===== src/rtl/instruction_fetch.sv =====
`default_nettype none
// ============================================================================
// Module   : instruction_fetch
// Purpose  : VR16 fetch stage - PC, imem req/ack, prefetch FIFO, JUMP redirect.
//            Define INSTRUCTION_FETCH_HALT_EN to stop fetching after opcode 1111.
// Revision : 1.0 - initial release
// ============================================================================
module instruction_fetch #(
    parameter int                    ADDR_WIDTH = 12,
    parameter logic [ADDR_WIDTH-1:0] RESET_PC   = '0,
    parameter int                    FIFO_DEPTH = 2
) (
    input  logic                  clk,
    input  logic                  reset,
    output logic                  imem_req,
    output logic [ADDR_WIDTH-1:0] imem_addr,
    input  logic                  imem_ack,
    input  logic [15:0]           imem_rdata,
    input  logic                  redirect_valid,
    input  logic [ADDR_WIDTH-1:0] redirect_addr,
    output logic                  instr_valid,
    input  logic                  instr_ready,
    output logic [15:0]           instruction,
    output logic [ADDR_WIDTH-1:0] instr_pc,
    output logic                  halted
);

    localparam int                    PTR_W    = $clog2(FIFO_DEPTH);
    localparam int                    CNT_W    = PTR_W + 1;
    localparam logic [CNT_W-1:0]      c_DEPTH  = CNT_W'(FIFO_DEPTH);
    localparam logic [ADDR_WIDTH-1:0] c_PC_ONE = ADDR_WIDTH'(1);
    localparam logic [PTR_W-1:0]      c_PTR_ONE = PTR_W'(1);
`ifdef INSTRUCTION_FETCH_HALT_EN
    localparam logic [3:0]            c_HALT_OP = 4'b1111;
`endif

    typedef enum logic [1:0] {
        ST_FETCH = 2'd0,
        ST_DRAIN = 2'd1,
        ST_HALT  = 2'd2
    } state_t;

    state_t                r_state, w_state_n;
    logic [CNT_W-1:0]      r_count, w_count_n;
    logic                  r_pend, w_pend_n;
    logic [ADDR_WIDTH-1:0] r_fetch_pc, w_fetch_pc_n;
    logic [ADDR_WIDTH-1:0] r_addr, w_addr_n;
    logic [PTR_W-1:0]      r_rd_ptr, r_wr_ptr;
    logic [15:0]           r_fifo_instr [FIFO_DEPTH];
    logic [ADDR_WIDTH-1:0] r_fifo_pc    [FIFO_DEPTH];
    logic [15:0]           r_last_instr;
    logic [ADDR_WIDTH-1:0] r_last_pc;
    logic                  w_ack, w_push, w_pop;

    // An ack only counts against a request we actually have outstanding.
    assign w_ack  = imem_ack & r_pend;
    assign w_push = w_ack & (r_state == ST_FETCH) & ~redirect_valid;
    assign w_pop  = instr_valid & instr_ready;

    assign imem_req    = r_pend;
    assign imem_addr   = r_addr;
    assign instr_valid = (r_count != '0);
    assign instruction = instr_valid ? r_fifo_instr[r_rd_ptr] : r_last_instr;
    assign instr_pc    = instr_valid ? r_fifo_pc[r_rd_ptr]    : r_last_pc;

`ifdef INSTRUCTION_FETCH_HALT_EN
    assign halted = (r_state == ST_HALT);
`else
    assign halted = 1'b0;
`endif

    always_comb begin
        w_state_n    = r_state;
        w_count_n    = r_count;
        w_fetch_pc_n = r_fetch_pc;
        w_pend_n     = r_pend & ~imem_ack;
        w_addr_n     = r_addr;

        if (redirect_valid) begin
            w_count_n    = '0;
            w_fetch_pc_n = redirect_addr;
            w_state_n    = (r_pend && !imem_ack) ? ST_DRAIN : ST_FETCH;
        end else begin
            case (r_state)
                ST_FETCH: begin
                    w_count_n = r_count + CNT_W'(w_push) - CNT_W'(w_pop);
                    if (w_push) begin
                        w_fetch_pc_n = r_fetch_pc + c_PC_ONE;
`ifdef INSTRUCTION_FETCH_HALT_EN
                        if (imem_rdata[15:12] == c_HALT_OP) begin
                            w_state_n = ST_HALT;
                        end
`endif
                    end
                end
                ST_DRAIN: begin
                    w_count_n = r_count - CNT_W'(w_pop);
                    if (w_ack) begin
                        w_state_n = ST_FETCH;
                    end
                end
                default: begin
                    w_count_n = r_count - CNT_W'(w_pop);
                end
            endcase
        end

        // In-flight requests reserve a slot, so a push can never overflow.
        if ((w_state_n == ST_FETCH) && !w_pend_n && (w_count_n < c_DEPTH)) begin
            w_pend_n = 1'b1;
            w_addr_n = w_fetch_pc_n;
        end
    end

    always_ff @(posedge clk) begin
        if (reset) begin
            r_state      <= ST_FETCH;
            r_count      <= '0;
            r_pend       <= 1'b0;
            r_fetch_pc   <= RESET_PC;
            r_addr       <= RESET_PC;
            r_rd_ptr     <= '0;
            r_wr_ptr     <= '0;
            r_last_instr <= '0;
            r_last_pc    <= '0;
        end else begin
            r_state    <= w_state_n;
            r_count    <= w_count_n;
            r_pend     <= w_pend_n;
            r_fetch_pc <= w_fetch_pc_n;
            r_addr     <= w_addr_n;
            if (redirect_valid) begin
                r_rd_ptr <= '0;
                r_wr_ptr <= '0;
            end else begin
                if (w_push) r_wr_ptr <= r_wr_ptr + c_PTR_ONE;
                if (w_pop)  r_rd_ptr <= r_rd_ptr + c_PTR_ONE;
            end
            // Remember the presented head so an empty FIFO keeps showing it.
            if (instr_valid) begin
                r_last_instr <= instruction;
                r_last_pc    <= instr_pc;
            end
        end
    end

    always_ff @(posedge clk) begin
        if (w_push) begin
            r_fifo_instr[r_wr_ptr] <= imem_rdata;
            r_fifo_pc[r_wr_ptr]    <= r_addr;
        end
    end

endmodule
`default_nettype wire


===== config.mk =====
export PLATFORM = asap7
export DESIGN_NAME = instruction_fetch
export DESIGN_NICKNAME = d
export VERILOG_FILES = /design/src/rtl/instruction_fetch.sv
export SDC_FILE = /design/constraint.sdc
export NUM_CORES = 1
export LEC_CHECK = 0
export BUFFER_PORTS_ARGS = -buffer_cell BUFx2_ASAP7_75t_R
export CORE_MARGIN = 1
export CORE_UTILIZATION = 57
export CORNER = TC
export DETAILED_ROUTE_END_ITERATION = 8
export PLACE_DENSITY_LB_ADDON = 0.2
export SLEW_MARGIN = 10
export SYNTH_ARGS = -nofsm -noshare
export SYNTH_HDL_FRONTEND = slang
export SYNTH_SLANG_ARGS = --single-unit
export TNS_END_PERCENT = 30

===== constraint.sdc =====
# times in ps, capacitances in fF
create_clock -name clk -period 620 [get_ports clk]
set_input_delay 93 -clock clk [delete_from_list [all_inputs] [get_ports clk]]
set_output_delay 93 -clock clk [all_outputs]
set_load 0.5 [all_outputs]

==> results of run 1 <==
==> registers in the layout, indices dropped and copies added (netlist names), named ones only <==
name,count
r_rd_ptr,1
r_fifo_instr,32
r_last_instr,16
r_last_pc,12
r_state,2
r_fifo_pc,24
r_count,2
imem_req,1
r_wr_ptr,1
r_fetch_pc,12
imem_addr,12
==> routing by layer <==
metal / GRT usage [%] / wire (microns) / vias to the layer above
M7: 0 / 0 / -
M5: 3.85 / 55 / 0
M1: - / - / 1930
M3: 16.6 / 577 / 231
M6: 0 / 0 / 0
M4: 3.79 / 110 / 58
M2: 20.6 / 536 / 2516
==> layout make-up <==
type / instances / area (sq um)
Clock buffer: 29 / 5.57
Clock inverter: 3 / 0.219
Fill cell: 650 / 40.5
Inverter: 22 / 0.962
Multi-Input combinational cell: 353 / 35.9
Sequential cell: 116 / 33.8
Tap cell: 82 / 2.39
Tie cell: 1 / 0.0437
Timing Repair Buffer: 80 / 6.04
==> final timing paths <==
check	start	endpoint	slack [ps]	cells past startpoint
setup reg to reg	flip-flop	r_last_pc[7]	248	4
hold reg to reg	r_fifo_pc[1][9]	r_fifo_pc[1][9]	65	2
hold / removal	imem_rdata[13]	r_fifo_instr[0][13]	33	2
setup / recovery	flip-flop	instruction[0]	88	4
==> cells in the final DEF, fill, tap and decap left out, types with 6 or more instances in the layout <==
master	synthesis	layout
INVx1	22	22
OR4x1	6	6
AO21x1	47	47
AND2x2	63	63
OAI21x1	34	34
NOR2x1	46	46
OR2x2	6	6
AO221x1	28	28
BUFx10	0	22
OA21x2	38	38
BUFx2	33	75
NAND2x1	36	36
OR3x1	7	7
AOI21x1	8	8
DFFHQNx1	116	116
AND3x1	9	9
==> worst register-to-register path, stage delays in order (launching register included) <==
cell and delay (ps):
DFFHQNx1 130, INVx1 125, AO221x1 67, OAI21x1 12, AND2x2 24
==> kinds of logic (layout without fill, tap and decap cells) <==
family                 count (synthesis)  after routing
XOR/XNOR                               6              6
AND/OR/NAND/NOR                      182            182
buffers and inverters                 65            134
AO/OA/AOI/OAI                        165            165
other                                  1              1
flip-flops                           116            116
==> synth_stat cells (3+ instances only) <==
library cell and instances:
OA211x2 3, AND3x1 9, AOI211x1 3, OR5x1 3, OR4x1 6, AND2x2 63, BUFx2 33, XNOR2x1 5
DFFHQNx1 116, NAND2x1 36, INVx1 22, OA21x2 38, OAI21x1 34, OR3x1 7, OR2x2 6, AOI21x1 8
BUFx3 7, AO221x1 28, NOR2x1 46, AO21x1 47
==> report_power, final <==
part	internal (mW)	leakage [nW]	total [mW]	switching, mW
registers	0.266	25.9	0.285	0.0185
clock network	0.184	8.43	0.274	0.0899
logic	0.0536	44.2	0.0876	0.0340
total	0.504	78.5	0.646	0.142
==> per-stage QoR <==
| stage | cells | cell area (sq um) | total power [mW] |
|---|---|---|---|
| 6_report | 686 | 85.0 | 0.646 |
| 5_1_grt | 686 | 85.0 | 0.663 |
| 4_1_cts | 684 | 84.7 | 0.649 |
| 3_5_place_dp | 652 | 78.9 | 0.378 |
| 3_3_place_gp | 652 | 78.9 | 0.377 |
| 2_1_floorplan | 535 | 74.3 | 0.364 |
==> reports/metrics.yaml, run 1 <==
status:
  status: "complete, no violations"
run:
  max_cap_violations: 0
power_and_ir_drop:
  powerDensity_nw_per_um2: 7600
  leakage_nw: 78.5
  ir_drop_mv: 2.65
global_routing:
  grt_pass1_wl_microns: 2090
  grt_max_degree: 41
  overflow: 0
  grt_pass1_vias: 4519
  grtUsageTotal_pct: 9.06
clock_network:
  post_cts_resized: 0
  clock_sinks: 116
  cts_tree: "done"
  ctsHoldBuffers: 0
  htree_levels: 4
  cts_setup_buffers: 0
  worst_skew_pair.late_latency_ps: 83
  cts_buffers: 17
  clk_pin_slew_ps: 14
  cts_root_buf: "BUFx4"
  clk_path_buf_depth: 2
min_path:
  hold_class: "in -> reg"
worst_setup_path:
  cp_num_buf_inv: 2
  crit_fanout: 29
  start_kind: "flip-flop"
  critPathSlowestCell: "DFFHQNx1"
  crit_path_end_kind: "output pin"
  critPathTopFamily: "buffers and inverters"
  cp_cell_sequence: "INVx1 -> AO221x1 -> OAI21x1 -> BUFx2"
  required_ps: 527
  critPathMaxStageDelay_ps: 130
  critPathKind: "reg -> out"
  critPathArrivalTime_ps: 439
die:
  die_y_microns: 13.4
  core_area_sq_um: 126
  die_area_sq_um: 180
  start_util_pct: 59.2
  die_x_microns: 13.4
  num_rows: 41
  ios: 76
cells_and_area:
  syn_to_final_growth_pct: 14.4
  drive_gt1_share_pct: 37.9
  utilization_pct: 67.7
  antenna_cells: 0
  fin_nets: 624
synthesis:
  seq_area_frac_synth_pct: 45.5
  async_flop_share_pct: 0
  synth-simple-area-share_pct: 22.0
  ys_seq_elements: 116
  ys.flop_type: "DFFHQNx1"
  synth_compound_area_share_pct: 25.0
  synth-xor-area-share_pct: 1.39
  post_synth_num_cell_types: 35
  synth_top_area_share_pct: 45.5
  synth_comb_area_leader: "compound AO/OA/AOI/OAI gates"
  ys_top_cells_by_area: "DFFHQNx1 (46%), AND2x2 (7.4%), AO21x1 (5.5%)"
  synthesis.nets: 568
  syn_inst: 535
  synth_fa_ha_area_share_pct: 0
  syn_avg_cell_area_sq_um: 0.139
  syn_area_sq_um: 74.3
  yosysWarnings: 1
  synth_area_leader_cell: "DFFHQNx1"
timing:
  finalHoldViolations: 0
  setup_viol: 0
  worstMarginPinSlew_ps: 208
  slew_headroom_pct: 35.0
  tns_ps: 0
  final.min_clock_period_ps: 532
  maxSlewViolCount: 0
  finalCritPeriodShare_pct: 85.8
  skew_ps: 5.02
  holdWs_ps: 33.1
  fin_ws_ps: 88.2
  fmax_mhz: 1880
  rsz0062_at_grt: "false"
drt:
  vias: 4735
  totalWireLength_microns: 1280
  wl_per_cell_microns: 1.86
  routed_via_density: 6.90
  drtPass1Iterations: 4
  drc: 0
  drtIter0Drc: 110
  ant_nets: 0
place:
  place_worst_setup_slack_ps: 171
  place.gp.congestion: 0.516
  hpwlAfterDp_microns: 858
  port_buffers: 74
No activity file was read; power rests on OpenSTA's default activity.
==> run 2: changes to the inputs <==
--- a/config.mk
+++ b/config.mk
@@ -6,11 +6,12 @@
 export NUM_CORES = 1
 export LEC_CHECK = 0
 export BUFFER_PORTS_ARGS = -buffer_cell BUFx2_ASAP7_75t_R
-export CORE_MARGIN = 1
 export CORE_UTILIZATION = 57
 export CORNER = TC
 export DETAILED_ROUTE_END_ITERATION = 8
+export GPL_TIMING_DRIVEN = 0
 export PLACE_DENSITY_LB_ADDON = 0.2
+export RECOVER_POWER = 100
 export SLEW_MARGIN = 10
 export SYNTH_ARGS = -nofsm -noshare
 export SYNTH_HDL_FRONTEND = slang
==> run 2 against run 1 <==
Compared with the run above:
- clock power fell by 7.3%
- critical path depth up 1
- hold slack improved by 0.78 ps
- critical endpoint is now instruction[7]
- fmax grew 30%
- combinational power grew 3.0%
- first-iteration DRC count up 10%
- total power is 2.8% lower
==> reports/metrics.yaml, run 2 (synthesis gave the netlist of run 1 again) <==
power_and_ir_drop:
  ir_drop_mv: 2.70
  powerDensity_nw_per_um2: 7230
  leakage_nw: 81.2
cells_and_area:
  largest_register: "r_fifo_instr"
  largest_reg_flops: 32
  fin_nets: 660
  largestRegisters: "r_fifo_instr x32, r_fifo_pc x24, r_last_instr x16"
  layout_common_cells: "BUFx2 (120), DFFHQNx1 (116), AND2x2 (63)"
  drive_gt1_share_pct: 41.3
  antenna_cells: 0
  layout_commonest_cell: "BUFx2"
  syn_to_final_growth_pct: 17.0
timing:
  final.min_clock_period_ps: 409
  fmax_mhz: 2450
  holdWs_ps: 33.9
  setup_viol: 0
  slew_headroom_pct: 73.6
  finalCritPeriodShare_pct: 65.9
  skew_ps: 4.69
  tns_ps: 0
  rsz0062_at_grt: "false"
  finalHoldViolations: 0
  worstMarginPinSlew_ps: 84.5
  maxSlewViolCount: 0
min_path:
  worstHoldEndpoint: "r_fifo_instr[1][9]"
  hold_class: "in -> reg"
  hold_depth: 2
  min-delay-start: "imem_rdata[9]"
worst_setup_path:
  reg2regPathDepth: 8
  required_ps: 527
  critPathArrivalTime_ps: 316
  r2r-end: "imem_addr[10]"
  crit_fanout: 10
  r2r_setup_slack_ps: 289
  rr_startpoint: "r_state[1]"
  critPathKind: "reg -> out"
  start_kind: "flip-flop"
  crit_path_end_kind: "output pin"
run:
  max_cap_violations: 0
clock_network:
  clk_pin_slew_ps: 14
  ctsHoldBuffers: 0
  worst_skew_pair.late_latency_ps: 82
  cts_setup_buffers: 0
  cts_root_buf: "BUFx4"
  htree_levels: 4
  cts_buffers: 17
  cts_tree: "done"
  clock_sinks: 116
  clk_path_buf_depth: 2
  post_cts_resized: 0
die:
  start_util_pct: 59.2
  die_x_microns: 13.4
  die_area_sq_um: 180
  core_area_sq_um: 126
  num_rows: 41
  die_y_microns: 13.4
  ios: 76
global_routing:
  grtUsageTotal_pct: 9.95
  grt_pass1_wl_microns: 2290
  grt_max_degree: 17
  overflow: 0
  grt_pass1_vias: 4881
drt:
  wl_per_cell_microns: 1.94
  vias: 5000
  drtPass1Iterations: 4
  drtIter0Drc: 121
  ant_nets: 0
  routed_via_density: 6.93
  drc: 0
  totalWireLength_microns: 1400
place:
  hpwlAfterDp_microns: 1020
  port_buffers: 73
  place.gp.congestion: 0.521
status:
  status: "complete, no violations"
[run 2: critical path, stage by stage, from the launching register on]
cell and delay, ps:
DFFHQNx1 68, BUFx2 42, NAND2x1 28, BUFx2 47, OAI21x1 21, BUFx2 23
[run 2: worst max-delay path by stage]
stage	startpoint	to	slack [ps]
3_3_place_gp	redirect_valid	r_fifo_pc[1][9]	266
2_1_floorplan	redirect_valid	r_fifo_pc[1][10]	300
3_5_place_dp	redirect_valid	r_fifo_pc[1][5]	264
4_1_cts	r_count[0]	instruction[7]	213
6_report	r_count[0]	instruction[7]	211
5_1_grt	r_count[0]	instr_pc[11]	198
[run 2: where the power goes]
group,switching [mW],internal [mW]
clock,0.0865,0.167
sequential,0.0178,0.266
combinational,0.0352,0.0549
[run 2: final cells by class]
class / count / area, sq um
plain buffers: 43 / 3.15
clock buffers: 31 / 5.28
fillers: 700 / 38.6
inverters: 22 / 0.962
multi-input cells: 353 / 35.9
flip-flops and latches: 116 / 33.8
well taps: 82 / 2.39
tie cells: 1 / 0.0437
repair buffers: 73 / 5.32
[run 2: per-layer routing]
layer / track usage [%] / wire [microns] / vias up
M1: - / - / 1999
M6: 0 / 0 / 0
M5: 3.34 / 45 / 0
M4: 3.31 / 131 / 61
M2: 22.6 / 545 / 2682
M3: 19.6 / 677 / 258
M7: 0 / 0 / -
[run 2: through the flow]
step	total power, mW	cells	setup WS, ps	cell area (sq um)	util [%]
floorplan	0.364	535	300	74.3	-
global placement	0.379	690	266	82.0	65.3
detailed placement	0.380	690	264	82.0	65.3
CTS	0.630	721	213	87.3	69.5
global route	0.643	721	198	86.9	69.2
finish	0.628	721	211	86.9	69.2
